[src/rtl/adder_8bit_reg_pkg.sv]
// Shared types for the registered adder: operand width, result bundle and flag helper.
package adder_pkg;

  localparam int ADDER_WIDTH = 8;

  typedef logic [ADDER_WIDTH-1:0] operand_t;

  typedef struct packed {
    operand_t sum;
    logic     carry_out;
    logic     overflow;
    logic     zero;
  } adder_result_t;

  // Two's-complement overflow: like-signed operands producing a sum of the other sign.
  function automatic logic signed_overflow(input logic a_msb, input logic b_msb, input logic s_msb);
    return (a_msb == b_msb) && (s_msb != a_msb);
  endfunction

endpackage

[src/rtl/adder_8bit_reg_if.sv]
// Operand/result bundle between an upstream operand driver and the registered adder.
interface adder_if
  import adder_pkg::*;
#(
  parameter int WIDTH = ADDER_WIDTH
);
  logic             in_valid;
  logic [WIDTH-1:0] operand_a;
  logic [WIDTH-1:0] operand_b;
  logic             carry_in;
  logic             out_valid;
  logic [WIDTH-1:0] sum;
  logic             carry_out;
  logic             overflow;
  logic             zero;

  modport master (
    output in_valid, operand_a, operand_b, carry_in,
    input  out_valid, sum, carry_out, overflow, zero
  );

  modport slave (
    input  in_valid, operand_a, operand_b, carry_in,
    output out_valid, sum, carry_out, overflow, zero
  );
endinterface

[src/rtl/adder_8bit_reg_full_cell.sv]
// One-bit full adder; the ripple chain in adder_8bit_reg is built from these.
module adder_full_cell (
  input  logic a,
  input  logic b,
  input  logic cin,
  output logic s,
  output logic cout
);
  logic p_s;

  assign p_s  = a ^ b;
  assign s    = p_s ^ cin;
  assign cout = (a & b) | (cin & p_s);
endmodule

[src/rtl/adder_8bit_reg.sv]
// Registered ripple-carry adder: results and flags appear one clock after an accepted input
// and hold while no new input is offered.
module adder_8bit_reg
  import adder_pkg::*;
#(
  parameter int WIDTH = ADDER_WIDTH
) (
  input logic    clk,
  input logic    rst,
  adder_if.slave bus
);

  logic [WIDTH:0]   carry_s;
  logic [WIDTH-1:0] sum_s;
  adder_result_t    next_s;
  adder_result_t    result_r;
  logic             valid_r;

  assign carry_s[0] = bus.carry_in;

  for (genvar i = 0; i < WIDTH; i++) begin : g_chain
    adder_full_cell u_cell (
      .a    (bus.operand_a[i]),
      .b    (bus.operand_b[i]),
      .cin  (carry_s[i]),
      .s    (sum_s[i]),
      .cout (carry_s[i+1])
    );
  end

  // Assemble the next result and its flags from the ripple chain.
  always_comb begin
    next_s           = '0;
    next_s.sum       = sum_s;
    next_s.carry_out = carry_s[WIDTH];
    next_s.overflow  = signed_overflow(bus.operand_a[WIDTH-1], bus.operand_b[WIDTH-1],
                                       sum_s[WIDTH-1]);
    next_s.zero      = (sum_s == '0);
  end

  // Capture on accepted input; otherwise hold the result and drop out_valid.
  always_ff @(posedge clk) begin
    if (rst) begin
      result_r <= '0;
      valid_r  <= 1'b0;
    end else if (bus.in_valid) begin
      result_r <= next_s;
      valid_r  <= 1'b1;
    end else begin
      result_r <= result_r;
      valid_r  <= 1'b0;
    end
  end

  assign bus.out_valid = valid_r;
  assign bus.sum       = result_r.sum;
  assign bus.carry_out = result_r.carry_out;
  assign bus.overflow  = result_r.overflow;
  assign bus.zero      = result_r.zero;

endmodule

[src/flat_wrapper.sv]
// flat-port wrapper written by rule: the top's interface ports become plain ports
module adder_8bit_reg_flat import adder_pkg::*;
#(
  parameter int WIDTH = ADDER_WIDTH
)
  (clk, rst, bus_in_valid, bus_operand_a, bus_operand_b, bus_carry_in, bus_out_valid, bus_sum, bus_carry_out, bus_overflow, bus_zero);
  adder_if #(.WIDTH(WIDTH)) bus_i ();
  input logic clk;
  input logic rst;
  input wire logic [$bits(bus_i.in_valid)-1:0] bus_in_valid;
  input wire logic [$bits(bus_i.operand_a)-1:0] bus_operand_a;
  input wire logic [$bits(bus_i.operand_b)-1:0] bus_operand_b;
  input wire logic [$bits(bus_i.carry_in)-1:0] bus_carry_in;
  output wire logic [$bits(bus_i.out_valid)-1:0] bus_out_valid;
  output wire logic [$bits(bus_i.sum)-1:0] bus_sum;
  output wire logic [$bits(bus_i.carry_out)-1:0] bus_carry_out;
  output wire logic [$bits(bus_i.overflow)-1:0] bus_overflow;
  output wire logic [$bits(bus_i.zero)-1:0] bus_zero;
  assign bus_i.in_valid = bus_in_valid;
  assign bus_i.operand_a = bus_operand_a;
  assign bus_i.operand_b = bus_operand_b;
  assign bus_i.carry_in = bus_carry_in;
  assign bus_out_valid = bus_i.out_valid;
  assign bus_sum = bus_i.sum;
  assign bus_carry_out = bus_i.carry_out;
  assign bus_overflow = bus_i.overflow;
  assign bus_zero = bus_i.zero;
  adder_8bit_reg #(.WIDTH(WIDTH)) u_core (.clk(clk), .rst(rst), .bus(bus_i));
endmodule
[config.mk]
export PLATFORM = asap7
export DESIGN_NAME = adder_8bit_reg_flat
export DESIGN_NICKNAME = d
export VERILOG_FILES = /design/src/rtl/adder_8bit_reg_pkg.sv /design/src/rtl/adder_8bit_reg_if.sv /design/src/rtl/adder_8bit_reg_full_cell.sv /design/src/rtl/adder_8bit_reg.sv /design/src/flat_wrapper.sv
export SDC_FILE = /design/constraint.sdc
export NUM_CORES = 1
export LEC_CHECK = 0
export BUFFER_PORTS_ARGS = -buffer_cell BUFx4_ASAP7_75t_R
export CAP_MARGIN = 20
export CORE_MARGIN = 2
export CORE_UTILIZATION = 50
export CORNER = TC
export DETAILED_ROUTE_END_ITERATION = 6
export PLACE_DENSITY = 0.8
export SETUP_SLACK_MARGIN = 20.0
export SKIP_CTS_REPAIR_TIMING = 1
export SYNTH_ARGS = -nofsm -noshare
export SYNTH_HDL_FRONTEND = slang
export SYNTH_SLANG_ARGS = --single-unit
[constraint.sdc]
# times in ps, capacitances in fF
create_clock -name clk -period 1070 [get_ports clk]
set_input_delay 214 -clock clk [delete_from_list [all_inputs] [get_ports clk]]
set_output_delay 214 -clock clk [all_outputs]
set_load 10 [all_outputs]
**Word level (Yosys, flattened, before mapping)**

Index checks and enable logic that the tools add are counted.

- Eq/ne operators: 2
- Mux-type cells: 1
- Bitwise operators: 40
- Reduce and logical (&&, ||, !) cells: 2

Operators with widths:

| cell | count |
|---|---|
| $and A1 B1 Y1 | 16 |
| $xor A1 B1 Y1 | 16 |
| $logic_not A8 Y1 | 1 |
| $or A1 B1 Y1 | 8 |
| $eq A1 B1 Y1 | 1 |
| $logic_and A1 B1 Y1 | 1 |
| $mux W1 | 1 |
| $ne A1 B1 Y1 | 1 |

- Register bits: 12
- Input bits: 20
- Output and inout port bits: 12
- Logic and storage cells: 50

**Longest topological paths before layout**

Gate-level depths: netlist (run 1).

- Word-level depth: 18
- Depth in mapped cells: 17

**By module**

A second synthesis (run 1) with hierarchy kept.

- Cell total of the unflattened synthesis: 82
- Area, all modules: 10.366 um^2

By module, submodules not included:

| module | times used | cells each | area an instance (um^2) | sequential area each (um^2) |
|---|---|---|---|---|
| adder_8bit_reg | 1 | 58 | 7.567 | 3.499 |
| adder_full_cell | 8 | 3 | 0.350 | 0.000 |

**Worst setup path before layout (run 1)**

No wires, ideal clock.

- Path type: input -> register
- Start: in bus_operand_b[0]
- End: reg u_core.result_r (netlist bit u_core.bus.zero)
- Setup time: 20.4 ps
- Arrival time: 599.0 ps
- Path slack: 450.6 ps
- Cell stages on the path: 17
- Path buffers: 0
- Path through: FAx1 > INVx1 > FAx1 > INVx1 > FAx1 > INVx1 > FAx1 > INVx1 > FAx1 > INVx1 > FAx1 > INVx1 > FAx1 > INVx2 > FAx1 > AND3x1 > AO32x2

- Cells in the longest elaborated chain, start to end: 17

Ends and longest elaborated chain:

| element | RTL line | text |
|---|---|---|
| from (decl) | flat_wrapper.sv:12 | `input wire logic [$bits(bus_i.operand_b)-1:0] bus_operand_b;` |
| $xor A1 B1 Y1 | adder_8bit_reg_full_cell.sv:11 | `assign p_s = a ^ b;` |
| $and A1 B1 Y1 | adder_8bit_reg_full_cell.sv:13 | `assign cout = (a & b) \| (cin & p_s);` |
| $or A1 B1 Y1 | adder_8bit_reg_full_cell.sv:13 |  |
| $and A1 B1 Y1 | adder_8bit_reg_full_cell.sv:13 |  |
| $or A1 B1 Y1 | adder_8bit_reg_full_cell.sv:13 |  |
| $and A1 B1 Y1 | adder_8bit_reg_full_cell.sv:13 |  |
| $or A1 B1 Y1 | adder_8bit_reg_full_cell.sv:13 |  |
| $and A1 B1 Y1 | adder_8bit_reg_full_cell.sv:13 |  |
| $or A1 B1 Y1 | adder_8bit_reg_full_cell.sv:13 |  |
| $and A1 B1 Y1 | adder_8bit_reg_full_cell.sv:13 |  |
| $or A1 B1 Y1 | adder_8bit_reg_full_cell.sv:13 |  |
| $and A1 B1 Y1 | adder_8bit_reg_full_cell.sv:13 |  |
| $or A1 B1 Y1 | adder_8bit_reg_full_cell.sv:13 |  |
| $and A1 B1 Y1 | adder_8bit_reg_full_cell.sv:13 |  |
| $or A1 B1 Y1 | adder_8bit_reg_full_cell.sv:13 |  |
| $xor A1 B1 Y1 | adder_8bit_reg_full_cell.sv:12 | `assign s = p_s ^ cin;` |
| $logic_not A8 Y1 * | adder_8bit_reg.sv:38 | `next_s.zero = (sum_s == '0);` |
| to (signal assigned) | adder_8bit_reg.sv:47 | `result_r <= next_s;` |
| to (signal assigned) | adder_8bit_reg.sv:50 | `result_r <= result_r;` |
| to (decl) | adder_8bit_reg.sv:16 | `adder_result_t result_r;` |

Every way passes the cells marked *; elsewhere a longest branch is shown, timed or not.
A chain may end at the register's enable or synchronous reset.

**Worst setup path in the final report (run 1)**

Same ends and word-level chain as after synthesis.

==> impl_metrics.sql, run 1 <==
INSERT INTO impl_metrics (metric_group, metric, value, unit) VALUES
('min_path', 'timing.hold.worst_path_depth', '1', ''),
('floorplan', 'core_area', '17.1', 'um2'),
('outcome', 'status', 'completed', ''),
('route', 'wl_per_cell', '1.50', 'um'),
('route', 'detail-route-antenna-nets', '0', ''),
('clock_network', 'cts.clk_slew.worst_paths', '24', 'ps'),
('timing', 'setup_ws', '454', 'ps'),
('synthesis', 'synth.top_cells.by_area', 'DFFHQNx1_ASAP7_75t_R, FAx1_ASAP7_75t_R, OA211x2_ASAP7_75t_R, INVx1_ASAP7_75t_R, NAND2x1_ASAP7_75t_R', ''),
('flow_run', 'drv_cap', '0', ''),
('route', 'drtIter0Drc', '22', ''),
('pwr', 'power.share.switching', '35.4', '%'),
('final_layout', 'design.final.nets', '132', ''),
('synthesis', 'cells_after_synth', '71', ''),
('setup_path', 'crit_path_max_fo', '2', ''),
('pwr', 'p_int', '0.0254', 'mW'),
('clock_network', 'cts_buffers', '3', ''),
('setup_path', 'startpoint', 'bus_operand_b[0]', ''),
('route', 'avgViaCountPerCell', '5.10', ''),
('timing', 'timing.final.crit_share', '57.5', '%'),
('timing', 'timing.slew.headroom', '79.0', '%'),
('timing', 'worst-slew-pin-transition', '67.2', 'ps'),
('global_route', 'grt_use_total', '3.90', '%'),
('timing', 'setup_tns', '0', 'ps'),
('timing', 'fmaxAchievable', '1.62', 'GHz'),
('placed_design', 'gp_congestion', '0.527', ''),
('final_layout', 'final_util', '77.5', '%'),
('clock_network', 'clock_sinks', '12', ''),
('final_layout', 'final-seq-area', '3.50', 'um2'),
('min_path', 'worst_hold_path_type', 'register to register', ''),
('setup_path', 'worst_path_dominant_cell_family', 'adder cells', ''),
('setup_path', 'critPathMostFrequentCell', 'FAx1_ASAP7_75t_R', ''),
('synthesis', 'total_nets_after_synthesis', '99', ''),
('final_layout', 'multiInputGateArea', '4.42', 'um2'),
('synthesis', 'syn_area', '9.16', 'um2'),
('final_layout', 'insertedDiodeCount', '0', ''),
('floorplan', 'core.rowCount', '15', ''),
('clock_network', 'ctsLongestPathBuffers', '2', ''),
('floorplan', 'die-width', '8.28', 'um'),
('setup_path', 'rr_endpoint', 'u_core.bus.sum[3]$_SDFFE_PP0P_', ''),
('synthesis', 'ys_seq_elements', '12', ''),
('floorplan', 'start_util', '53.7', '%'),
('setup_path', 'worst_setup_path_endpoint', 'u_core.bus.zero$_SDFFE_PP0P_', ''),
('route', 'remaining_drc_errors', '0', ''),
('setup_path', 'worst_r2r_path_depth', '2', ''),
('route', 'routed_wl', '200', 'um'),
('route', 'detail_route.first_pass.iterations', '2', ''),
('final_layout', 'syn_to_final_growth', '44.4', '%'),
('setup_path', 'critPathCaptureType', 'register', ''),
('synthesis', 'post_synth_num_cell_types', '17', ''),
('timing', 'grt_setup_unrepaired', 'no', ''),
('clock_network', 'tritoncts', 'done', ''),
('setup_path', 'critical_path_cell_count', '18', ''),
('setup_path', 'start_kind', 'primary input', ''),
('setup_path', 'crit_chain', 'BUFx4, FAx1, INVx1, FAx1, INVx1, FAx1, INVx1, FAx1, INVx1, FAx1, INVx1, FAx1, INVx1, FAx1, INVx2, FAx1, AND3x1, AO32x2', ''),
('route', 'via_count', '678', ''),
('setup_path', 'timing.critical_path.buf_inv', '8', ''),
('floorplan', 'die_y', '8.28', 'um'),
('final_layout', 'layout.cells.most_common', 'BUFx4_ASAP7_75t_R', ''),
('global_route', 'number_of_global_route_vias_before_repair', '725', ''),
('global_route', 'grt_pass1_wl', '336', 'um'),
('setup_path', 'critical_path_arrival', '645', 'ps'),
('setup_path', 'worst-endpoint-required', '1100', 'ps'),
('pwr', 'power.switching', '0.0139', 'mW'),
('timing', 'final-setup-viol-count', '0', ''),
('timing', 'timing.clock.skew', '0', 'ps'),
('pwr', 'p_comb_share', '38.7', '%'),
('synthesis', 'synth-warning-count', '1', ''),
('floorplan', 'io-pin-count', '32', ''),
('final_layout', 'layout.filler_cells', '92', ''),
('final_layout', 'layout.cells.most_common_list', 'BUFx4_ASAP7_75t_R, INVx1_ASAP7_75t_R, DFFHQNx1_ASAP7_75t_R, OA211x2_ASAP7_75t_R', ''),
('placed_design', 'io_buffers', '31', '');
[power by group through the flow]
stage               logic [mW]  clock network [mW]  registers (mW)
CTS                     0.0154             0.00939          0.0149
finish                  0.0152             0.00922          0.0149
detailed placement      0.0154                   0          0.0154
floorplan               0.0106                   0          0.0154
global route            0.0159             0.00989          0.0149
global placement        0.0152                   0          0.0154
[state kept, by name, indices dropped and copies added (netlist names)]
signal / count
u_core.bus.sum: 8
u_core.bus.carry_out: 1
u_core.bus.out_valid: 1
u_core.bus.overflow: 1
u_core.bus.zero: 1
[cell type report]
| class | instances | share of cell area (%) |
|---|---|---|
| sequential | 12 | 26.5 |
| clock buffer | 4 | 2.54 |
| inverter | 21 | 7.06 |
| timing repair buffer | 31 | 23.9 |
| tap | 30 | 6.62 |
| multi-input combinational | 35 | 33.4 |
[cell families after synthesis]
logic type | Yosys count | synth area share, %
DFF | 12 | 38.2
adders and majority gates | 8 | 17.8
and+or+nand+nor | 14 | 13.7
AOI/OAI and AO/OA | 13 | 16.7
buffers and inverters | 24 | 13.5
[synth_stat cells]
cell type	n
BUFx3_ASAP7_75t_R	1
AO32x2_ASAP7_75t_R	1
NAND2x1_ASAP7_75t_R	8
AND4x1_ASAP7_75t_R	2
OA211x2_ASAP7_75t_R	9
FAx1_ASAP7_75t_R	8
INVx1_ASAP7_75t_R	20
NOR2x1_ASAP7_75t_R	1
AOI21x1_ASAP7_75t_R	1
INVx2_ASAP7_75t_R	1
DFFHQNx1_ASAP7_75t_R	12
AND3x1_ASAP7_75t_R	1
BUFx2_ASAP7_75t_R	1
AND2x2_ASAP7_75t_R	2
BUFx6f_ASAP7_75t_R	1
AO221x1_ASAP7_75t_R	1
AO21x1_ASAP7_75t_R	1
[how the worst min path moves through the flow]
| stage | from | endpoint |
|---|---|---|
| 6_report | u_core.bus.sum[2]$_SDFFE_PP0P_ | u_core.bus.sum[2]$_SDFFE_PP0P_ |
| 5_1_grt | u_core.bus.sum[2]$_SDFFE_PP0P_ | u_core.bus.sum[2]$_SDFFE_PP0P_ |
| 4_1_cts | u_core.bus.sum[2]$_SDFFE_PP0P_ | u_core.bus.sum[2]$_SDFFE_PP0P_ |
| 3_5_place_dp | u_core.bus.sum[2]$_SDFFE_PP0P_ | u_core.bus.sum[2]$_SDFFE_PP0P_ |
| 3_3_place_gp | u_core.bus.sum[2]$_SDFFE_PP0P_ | u_core.bus.sum[2]$_SDFFE_PP0P_ |
| 2_1_floorplan | u_core.bus.sum[2]$_SDFFE_PP0P_ | u_core.bus.sum[2]$_SDFFE_PP0P_ |
[stage by stage]
stage | hold slack, ps | std cells | total power [mW] | instance area, um2
3_5_place_dp | 53.0 | 129 | 0.0308 | 12.9
6_report | 52.5 | 133 | 0.0393 | 13.2
5_1_grt | 53.8 | 133 | 0.0407 | 13.2
3_3_place_gp | 51.4 | 129 | 0.0306 | 12.9
4_1_cts | 52.5 | 133 | 0.0397 | 13.2
2_1_floorplan | 50.4 | 71 | 0.0259 | 9.16
[worst reg2reg max path, stage delays in order, from the launching register on]
cell and delay [ps]:
DFFHQNx1_ASAP7_75t_R 52, INVx1_ASAP7_75t_R 15, OA211x2_ASAP7_75t_R 27
[metal layers]
| layer | vias to the layer above | share of wire (%) | GRT usage (%) | wire length [um] |
|---|---|---|---|---|
| M1 | 267 | - | - | - |
| M2 | 346 | 32 | 6.89 | 64 |
| M3 | 44 | 46 | 7.25 | 92 |
| M4 | 21 | 13 | 2.90 | 25 |
| M5 | 0 | 9.0 | 2.20 | 18 |
| M6 | 0 | 0 | 0 | 0 |
| M7 | - | 0 | 0 | 0 |
Note: power is estimated with default switching activity, not from simulation.
==> inputs of run 2 (changes only) <==
--- a/config.mk
+++ b/config.mk
@@ -5,13 +5,15 @@
 export SDC_FILE = /design/constraint.sdc
 export NUM_CORES = 1
 export LEC_CHECK = 0
+export ABC_AREA = 1
 export BUFFER_PORTS_ARGS = -buffer_cell BUFx4_ASAP7_75t_R
 export CAP_MARGIN = 20
+export CORE_ASPECT_RATIO = 0.8
 export CORE_MARGIN = 2
-export CORE_UTILIZATION = 50
+export CORE_UTILIZATION = 47
 export CORNER = TC
 export DETAILED_ROUTE_END_ITERATION = 6
-export PLACE_DENSITY = 0.8
+export PLACE_DENSITY = 0.75
 export SETUP_SLACK_MARGIN = 20.0
 export SKIP_CTS_REPAIR_TIMING = 1
 export SYNTH_ARGS = -nofsm -noshare
==> constraint.sdc (replaced) <==
# times in ps, capacitances in fF
create_clock -name clk -period 635 [get_ports clk]
set_input_delay 127 -clock clk [delete_from_list [all_inputs] [get_ports clk]]
set_output_delay 127 -clock clk [all_outputs]
set_load 10 [all_outputs]
==> run 2 against run 1 <==
Against the previous run:
- sequential power is 70% higher
- via count grew 2.1%
- largest cell class unchanged
- first-iteration DRC count is 27% higher
- count of clock-buffer cells in the layout unchanged
- hold slack gained 13 ps
- core utilization down 5.3 points
==> impl_metrics.sql, run 2 <==
INSERT INTO impl_metrics (metric_group, metric, value, unit) VALUES
('floorplan', 'die_area', '73.5', 'um2'),
('setup_path', 'critPathCaptureType', 'register', ''),
('setup_path', 'crit_chain', 'BUFx4, FAx1, INVx1, FAx1, INVx1, FAx1, INVx1, FAx1, INVx1, FAx1, INVx1, FAx1, INVx1, FAx1, INVx1, FAx1, NAND2x1, NOR2x1, NAND2x1, AOI21x1', ''),
('min_path', 'worst_hold_path_type', 'register to register', ''),
('pwr', 'vdd_ir_drop_max', '0.00200', 'V'),
('floorplan', 'core.rowCount', '14', ''),
('synthesis', 'top_cell_type_by_total_area_after_synthesis', 'DFFHQNx1_ASAP7_75t_R', ''),
('route', 'remaining_drc_errors', '0', ''),
('final_layout', 'layout.cells.most_common_list', 'BUFx4_ASAP7_75t_R, INVx1_ASAP7_75t_R, DFFHQNx1_ASAP7_75t_R, AOI21x1_ASAP7_75t_R, FAx1_ASAP7_75t_R', ''),
('setup_path', 'critical_path_arrival', '583', 'ps'),
('pwr', 'power.total', '0.0681', 'mW'),
('timing', 'final-setup-viol-count', '0', ''),
('timing', 'timing.clock.skew', '0', 'ps'),
('route', 'wl_per_cell', '1.55', 'um'),
('global_route', 'number_of_global_route_vias_before_repair', '764', ''),
('floorplan', 'die_y', '8.08', 'um'),
('synthesis', 'synthMostInstantiatedCell', 'INVx1_ASAP7_75t_R', ''),
('clock_network', 'clock_latency', '41', 'ps'),
('route', 'detail-route-antenna-nets', '0', ''),
('timing', 'hold_viol', '0', ''),
('clock_network', 'ctsLongestPathBuffers', '2', ''),
('route', 'routed_wl', '212', 'um'),
('floorplan', 'io-pin-count', '32', ''),
('floorplan', 'start_util', '51.5', '%'),
('synthesis', 'syn_area_per_cell', '0.127', 'um2'),
('synthesis', 'synth-seq-area-share', '35.8', '%'),
('global_route', 'grt_pass1_wl', '355', 'um'),
('clock_network', 'cts_htree_levels', '1', ''),
('synthesis', 'fraction_of_post_synthesis_cell_area_in_the_top_cell_type_by_area', '35.8', '%'),
('synthesis', 'syn_area', '9.77', 'um2'),
('synthesis', 'synth.top_cells.by_area', 'DFFHQNx1_ASAP7_75t_R, FAx1_ASAP7_75t_R, INVx1_ASAP7_75t_R, AOI21x1_ASAP7_75t_R, AO21x1_ASAP7_75t_R', ''),
('timing', 'timing.final.crit_share', '86.2', '%'),
('final_layout', 'syn_to_final_growth', '40.3', '%'),
('pwr', 'power.leakage', '10.7', 'nW'),
('final_layout', 'layout.filler_cells', '108', ''),
('timing', 'final.min_clock_period', '547', 'ps'),
('synthesis', 'total_nets_after_synthesis', '105', ''),
('global_route', 'grt_use_total', '3.81', '%'),
('route', 'drtIter0Drc', '28', ''),
('timing', 'worst-slew-pin-transition', '93.6', 'ps'),
('timing', 'grt_setup_unrepaired', 'no', ''),
('final_layout', 'layout.cells.most_common', 'BUFx4_ASAP7_75t_R', ''),
('outcome', 'status', 'completed', ''),
('final_layout', 'largest_register_ffs', '8', ''),
('pwr', 'cellPowerDensity', '4970', 'nW/um2'),
('timing', 'maxSlewViolCount', '0', ''),
('timing', 'timing.slew.headroom', '70.7', '%'),
('setup_path', 'critPathMostFrequentCell', 'FAx1_ASAP7_75t_R', ''),
('setup_path', 'criticalPathCategory', 'primary input to register', ''),
('route', 'avgViaCountPerCell', '5.05', ''),
('clock_network', 'tritoncts', 'done', ''),
('floorplan', 'die-width', '9.10', 'um'),
('placed_design', 'gp_congestion', '0.505', ''),
('setup_path', 'critical_path.max_stage_delay', '71', 'ps'),
('route', 'detail_route.first_pass.iterations', '2', ''),
('placed_design', 'io_buffers', '31', ''),
('synthesis', 'postSynth.asyncResetShare', '0', '%'),
('final_layout', 'insertedDiodeCount', '0', ''),
('floorplan', 'core_area', '19.0', 'um2'),
('clock_network', 'clock_sinks', '12', ''),
('clock_network', 'cts_buffers', '3', ''),
('clock_network', 'cts-root-buf', 'BUFx2_ASAP7_75t_R', ''),
('flow_run', 'drv_cap', '0', ''),
('clock_network', 'cts.clk_slew.worst_paths', '24', 'ps'),
('setup_path', 'r2r_setup_slack', '517', 'ps'),
('timing', 'fmaxAchievable', '1.83', 'GHz'),
('global_route', 'grt.overflow.total', '0', ''),
('global_route', 'grt_start_max_net_pins', '13', ''),
('final_layout', 'design.final.nets', '138', ''),
('timing', 'setup_tns', '0', 'ps'),
('placed_design', 'place.detailed.hpwl', '181', 'um'),
('synthesis', 'ys_seq_elements', '12', ''),
('synthesis', 'post_synth_num_cell_types', '17', ''),
('synthesis', 'synth-warning-count', '1', ''),
('setup_path', 'start_kind', 'primary input', ''),
('setup_path', 'worst-endpoint-required', '671', 'ps'),
('synthesis', 'cells_after_synth', '77', ''),
('setup_path', 'crit_path_max_fo', '3', ''),
('final_layout', 'post_route_cells_drive_above_1_share', '38.5', '%'),
('route', 'via_count', '692', ''),
('setup_path', 'critical-path-slowest-cell', 'FAx1_ASAP7_75t_R', ''),
('synthesis', 'yosys_most_used_dff', 'DFFHQNx1_ASAP7_75t_R', ''),
('synthesis', 'synth_top_cells_by_count', 'INVx1_ASAP7_75t_R, DFFHQNx1_ASAP7_75t_R, AOI21x1_ASAP7_75t_R, FAx1_ASAP7_75t_R, AO21x1_ASAP7_75t_R', '');
-- run 2: cell count changes after synthesis, sizes merged, moves of 4 or more --
| cell | change |
|---|---|
| NAND2 | -4 |
| AOI21 | +7 |
| OA21 | +4 |
| AO21 | +6 |
| OA211 | -8 |
-- run 2: layer usage --
layer / vias up / global-route usage [%] / wire length [um]
M5: 0 / 2.59 / 24
M7: - / 0 / 0
M4: 20 / 2.93 / 32
M6: 0 / 0 / 0
M2: 352 / 7.75 / 75
M3: 43 / 5.89 / 80
M1: 277 / - / -
-- run 2: kinds of logic (layout without fill, tap and decap cells) --
| logic type | after synthesis | after routing | share of synthesized area [%] |
|---|---|---|---|
| buf+inv | 26 | 58 | 14.3 |
| simple gates | 11 | 11 | 11.9 |
| compound gates | 20 | 20 | 21.2 |
| fa+ha+maj | 8 | 8 | 16.7 |
| flops | 12 | 12 | 35.8 |
-- run 2: critical path, delay by kind of cell --
family          cells  cell delay (ps)
buf+inv             8              148
fa+ha+maj           8              241
compound gates      1               10
simple gates        3               56
-- run 2: per-stage QoR --
| step | area (um2) | utilization, % | cells | hold WS, ps | worst slack, ps |
|---|---|---|---|---|---|
| 4_1_cts | 13.7 | 72.2 | 137 | 66.2 | 84.1 |
| 3_3_place_gp | 13.4 | 70.4 | 133 | 66.0 | 51.4 |
| 2_1_floorplan | 9.77 | - | 77 | 64.4 | 94.5 |
| 5_1_grt | 13.7 | 72.2 | 137 | 68.5 | 60.9 |
| 3_5_place_dp | 13.4 | 70.4 | 133 | 66.3 | 42.3 |
| 6_report | 13.7 | 72.2 | 137 | 65.7 | 87.6 |
-- run 2: area by class of cell --
type / instances / area (um2) / area share (%)
well taps: 28 / 0.816 / 5.96
clock buffers: 4 / 0.335 / 2.45
flip-flops and latches: 12 / 3.50 / 25.5
inverters: 23 / 1.02 / 7.45
repair buffers: 31 / 3.16 / 23.1
multi-input cells: 39 / 4.87 / 35.5
-- run 2: worst paths after layout --
path,startpoint,cells after the start,end
max,bus_operand_b[0],20,u_core.bus.zero$_SDFFE_PP0P_
min,u_core.bus.zero$_SDFFE_PP0P_,3,u_core.bus.zero$_SDFFE_PP0P_
max reg2reg,u_core.bus.sum[1]$_SDFFE_PP0P_,3,u_core.bus.sum[1]$_SDFFE_PP0P_
min reg2reg,u_core.bus.zero$_SDFFE_PP0P_,3,u_core.bus.zero$_SDFFE_PP0P_
-- run 2: power by group --
part	internal, mW	switching (mW)	total, mW
Combinational	0.0106	0.0165	0.0271
Sequential	0.0245	0.000817	0.0253
Clock	0.00772	0.00798	0.0157
Total	0.0428	0.0253	0.0681
==> inputs of run 3 (changes only) <==
--- a/config.mk
+++ b/config.mk
@@ -10,12 +10,14 @@
 export CAP_MARGIN = 20
 export CORE_ASPECT_RATIO = 0.8
 export CORE_MARGIN = 2
-export CORE_UTILIZATION = 47
+export CORE_UTILIZATION = 49
 export CORNER = TC
 export DETAILED_ROUTE_END_ITERATION = 6
-export PLACE_DENSITY = 0.75
+export PLACE_DENSITY = 0.77
 export SETUP_SLACK_MARGIN = 20.0
 export SKIP_CTS_REPAIR_TIMING = 1
 export SYNTH_ARGS = -nofsm -noshare
 export SYNTH_HDL_FRONTEND = slang
+export SYNTH_HIERARCHICAL = 1
+export SYNTH_MINIMUM_KEEP_SIZE = 0
 export SYNTH_SLANG_ARGS = --single-unit
==> run 3 against run 2 <==
Against the previous run:
- final cell count increased by 8.8%
- count of clock-buffer cells in the layout unchanged
- core utilization increased by 3.4 points
- hold slack worse by 0.53 ps
- highest routed layer unchanged
- critical endpoint is now u_core/bus.overflow$_SDFFE_PP0P_
- first-iteration DRC count is the same
- synthesized cell count rose by 14%
==> impl_metrics.sql, run 3 <==
INSERT INTO impl_metrics (metric_group, metric, value, unit) VALUES
('route', 'route.layer.m2.wl', '74', 'um'),
('route', 'remaining_drc_errors', '0', ''),
('floorplan', 'core.rowCount', '14', ''),
('synthesis', 'top_cell_type_by_total_area_after_synthesis', 'DFFHQNx1_ASAP7_75t_R', ''),
('floorplan', 'core_area', '19.4', 'um2'),
('placed_design', 'place.detailed.hpwl', '179', 'um'),
('clock_network', 'ctsLongestPathBuffers', '2', ''),
('timing', 'grt_setup_unrepaired', 'no', ''),
('setup_path', 'worst_path_dominant_cell_family', 'adder cells', ''),
('timing', 'fmaxAchievable', '1.78', 'GHz'),
('final_layout', 'multiInputGateArea', '4.90', 'um2'),
('setup_path', 'critical-path-slowest-cell', 'FAx1_ASAP7_75t_R', ''),
('pwr', 'vdd_ir_drop_max', '0.00212', 'V'),
('timing', 'final.min_clock_period', '560', 'ps'),
('synthesis', 'ys_seq_elements', '12', ''),
('synthesis', 'fraction_of_post_synthesis_cell_area_in_the_top_cell_type_by_area', '33.1', '%'),
('synthesis', 'cells_after_synth', '88', ''),
('final_layout', 'layout.cells.most_common', 'BUFx4_ASAP7_75t_R', ''),
('final_layout', 'layout.cells.most_common_list', 'BUFx4_ASAP7_75t_R, OA21x2_ASAP7_75t_R, INVx3_ASAP7_75t_R, INVx1_ASAP7_75t_R, DFFHQNx1_ASAP7_75t_R', ''),
('setup_path', 'critPathCaptureType', 'register', ''),
('floorplan', 'die_area', '75.0', 'um2'),
('timing', 'timing.slew.headroom', '79.7', '%'),
('setup_path', 'worst_r2r_path_depth', '3', ''),
('placed_design', 'gp_congestion', '0.508', ''),
('global_route', 'number_of_global_route_vias_before_repair', '784', ''),
('global_route', 'grt_pass1_wl', '347', 'um'),
('pwr', 'cellPowerDensity', '4980', 'nW/um2'),
('synthesis', 'syn_area_per_cell', '0.120', 'um2'),
('setup_path', 'criticalPathCategory', 'primary input to register', ''),
('synthesis', 'post_synth_num_cell_types', '17', ''),
('setup_path', 'start_kind', 'primary input', ''),
('final_layout', 'largest_register_ffs', '8', ''),
('setup_path', 'crit_path_max_fo', '3', ''),
('global_route', 'grt.overflow.total', '0', ''),
('placed_design', 'dp.cells', '145', ''),
('timing', 'timing.clock.skew', '0', 'ps'),
('clock_network', 'cts.clk_slew.worst_paths', '23', 'ps'),
('clock_network', 'clock_latency', '41', 'ps'),
('pwr', 'power.leakage', '12.4', 'nW'),
('route', 'detail_route.first_pass.iterations', '3', ''),
('route', 'detailroute.wirelength.m4', '27', 'um'),
('min_path', 'worst_hold_path_type', 'register to register', ''),
('final_layout', 'layout.filler_cells', '116', ''),
('clock_network', 'tritoncts', 'done', ''),
('route', 'dr_wl_m3', '86', 'um'),
('setup_path', 'rr_endpoint', 'u_core/bus.sum[5]$_SDFFE_PP0P_', ''),
('floorplan', 'start_util', '54.5', '%'),
('synthesis', 'total_nets_after_synthesis', '116', ''),
('final_layout', 'syn_to_final_growth', '38.6', '%'),
('clock_network', 'cts-root-buf', 'BUFx2_ASAP7_75t_R', ''),
('min_path', 'hold_path_end', 'u_core/bus.zero$_SDFFE_PP0P_', ''),
('synthesis', 'yosys_most_used_dff', 'DFFHQNx1_ASAP7_75t_R', ''),
('timing', 'worst-slew-pin-transition', '65.1', 'ps'),
('final_layout', 'post_route_cells_drive_above_1_share', '60.3', '%'),
('clock_network', 'clock_sinks', '12', ''),
('route', 'via_count', '739', ''),
('setup_path', 'timing.critical_path.buf_inv', '10', ''),
('setup_path', 'r2r_setup_slack', '517', 'ps'),
('global_route', 'grt_start_max_net_pins', '13', ''),
('placed_design', 'io_buffers', '31', ''),
('clock_network', 'cts_htree_levels', '1', ''),
('timing', 'maxSlewViolCount', '0', ''),
('placed_design', 'dpl_worst_slack', '22.5', 'ps'),
('pwr', 'power.total', '0.0730', 'mW'),
('min_path', 'holdCritStartpoint', 'u_core/bus.zero$_SDFFE_PP0P_', ''),
('route', 'avgViaCountPerCell', '4.96', ''),
('floorplan', 'die_y', '8.15', 'um'),
('route', 'drtIter0Drc', '28', ''),
('synthesis', 'synth-seq-area-share', '33.1', '%'),
('flow_run', 'drv_cap', '0', ''),
('final_layout', 'final-seq-area', '3.50', 'um2'),
('synthesis', 'synth.top_cells.by_area', 'DFFHQNx1_ASAP7_75t_R, FAx1_ASAP7_75t_R, OA21x2_ASAP7_75t_R, INVx3_ASAP7_75t_R, INVx1_ASAP7_75t_R', ''),
('route', 'detail-route-antenna-nets', '0', ''),
('timing', 'setup_ws', '74.6', 'ps'),
('synthesis', 'synth_top_cells_by_count', 'INVx3_ASAP7_75t_R, OA21x2_ASAP7_75t_R, INVx1_ASAP7_75t_R, DFFHQNx1_ASAP7_75t_R, FAx1_ASAP7_75t_R', ''),
('timing', 'timing.final.crit_share', '88.3', '%'),
('route', 'wl_per_cell', '1.37', 'um'),
('final_layout', 'layoutNonFillerInstCount', '149', ''),
('setup_path', 'critical_path.max_stage_delay', '57', 'ps'),
('timing', 'final-setup-viol-count', '0', ''),
('final_layout', 'insertedDiodeCount', '0', ''),
('setup_path', 'crit-reg2reg-launch', 'u_core/bus.sum[5]$_SDFFE_PP0P_', ''),
('floorplan', 'die-width', '9.19', 'um'),
('synthesis', 'syn_area', '10.6', 'um2'),
('timing', 'setup_tns', '0', 'ps'),
('final_layout', 'design.final.nets', '150', ''),
('synthesis', 'postSynth.asyncResetShare', '0', '%'),
('setup_path', 'critical_path_arrival', '590', 'ps'),
('synthesis', 'synth-warning-count', '41', ''),
('timing', 'hold_viol', '0', ''),
('setup_path', 'crit_chain', 'BUFx4, FAx1, INVx3, FAx1, INVx3, FAx1, INVx3, FAx1, INVx3, FAx1, INVx3, FAx1, INVx3, FAx1, INVx3, FAx1, INVx3, INVx1, AND3x1, NOR2x1, AOI21x1', ''),
('min_path', 'timing.hold.worst_path_depth', '3', ''),
('outcome', 'status', 'completed', ''),
('global_route', 'grt_use_total', '3.58', '%'),
('route', 'routed_wl', '204', 'um'),
('clock_network', 'cts_buffers', '3', ''),
('floorplan', 'io-pin-count', '32', ''),
('setup_path', 'worst-endpoint-required', '664', 'ps');
-- run 3: cell types whose count changed after synthesis --
cell                 before  now
INVx3_ASAP7_75t_R         0   16
OA21x2_ASAP7_75t_R        4   16
INVx1_ASAP7_75t_R        22   15
AO21x1_ASAP7_75t_R        7    1
AOI21x1_ASAP7_75t_R       8    2
NOR2x1_ASAP7_75t_R        3    5
OR2x2_ASAP7_75t_R         0    2
BUFx6f_ASAP7_75t_R        2    1
INVx2_ASAP7_75t_R         1    2
NAND3x1_ASAP7_75t_R       1    0
NOR3x1_ASAP7_75t_R        1    0
-- run 3: worst reg2reg max path, stage delays in order (launching register included) --
cell and delay, ps:
DFFHQNx1_ASAP7_75t_R 52, INVx1_ASAP7_75t_R 14, OA21x2_ASAP7_75t_R 23, OA21x2_ASAP7_75t_R 21
-- run 3: worst max-delay path by stage --
stage	startpoint	cells past startpoint	end
2_1_floorplan	bus_operand_b[0]	20	u_core/bus.overflow$_SDFFE_PP0P_
3_3_place_gp	bus_operand_b[0]	21	u_core/bus.overflow$_SDFFE_PP0P_
3_5_place_dp	bus_operand_b[0]	21	u_core/bus.overflow$_SDFFE_PP0P_
4_1_cts	bus_operand_b[0]	21	u_core/bus.overflow$_SDFFE_PP0P_
5_1_grt	bus_operand_b[0]	21	u_core/bus.overflow$_SDFFE_PP0P_
6_report	bus_operand_b[0]	21	u_core/bus.overflow$_SDFFE_PP0P_
-- run 3: area by class of cell --
class | count | share of cell area (%)
well taps | 28 | 5.57
inverters | 33 | 13.2
flip-flops and latches | 12 | 23.9
multi-input cells | 41 | 33.4
repair buffers | 31 | 21.6
clock buffers | 4 | 2.29
-- run 3: cells by family (layout without fill, tap and decap cells) --
| group | after synthesis | in the layout | synth area share (%) |
|---|---|---|---|
| compound gates | 20 | 20 | 19.6 |
| fa+ha+maj | 8 | 8 | 15.4 |
| buf+inv | 35 | 68 | 20.6 |
| flops | 12 | 12 | 33.1 |
| simple gates | 13 | 13 | 11.3 |
-- run 3: metal layers --
metal  track usage [%]  vias up  part of all wire (%)
M5                1.86        0                   7.4
M4                3.48       17                    13
M2                6.39      373                    36
M7                   0        -                     0
M3                6.10       48                    42
M1                   -      301                     -
M6                   0        0                     0
-- run 3: power breakdown --
part,internal [mW],switching [mW]
registers,0.0245,0.000537
logic,0.0135,0.0190
clock network,0.00770,0.00774
total,0.0457,0.0273
-- run 3: through the flow --
step / hold WS [ps] / util (%) / cell area [um2]
finish: 65.1 / 75.6 / 14.7
global route: 69.0 / 75.6 / 14.7
CTS: 65.7 / 75.6 / 14.7
detailed placement: 66.1 / 73.8 / 14.3
global placement: 65.3 / 73.8 / 14.3
floorplan: 64.3 / - / 10.6
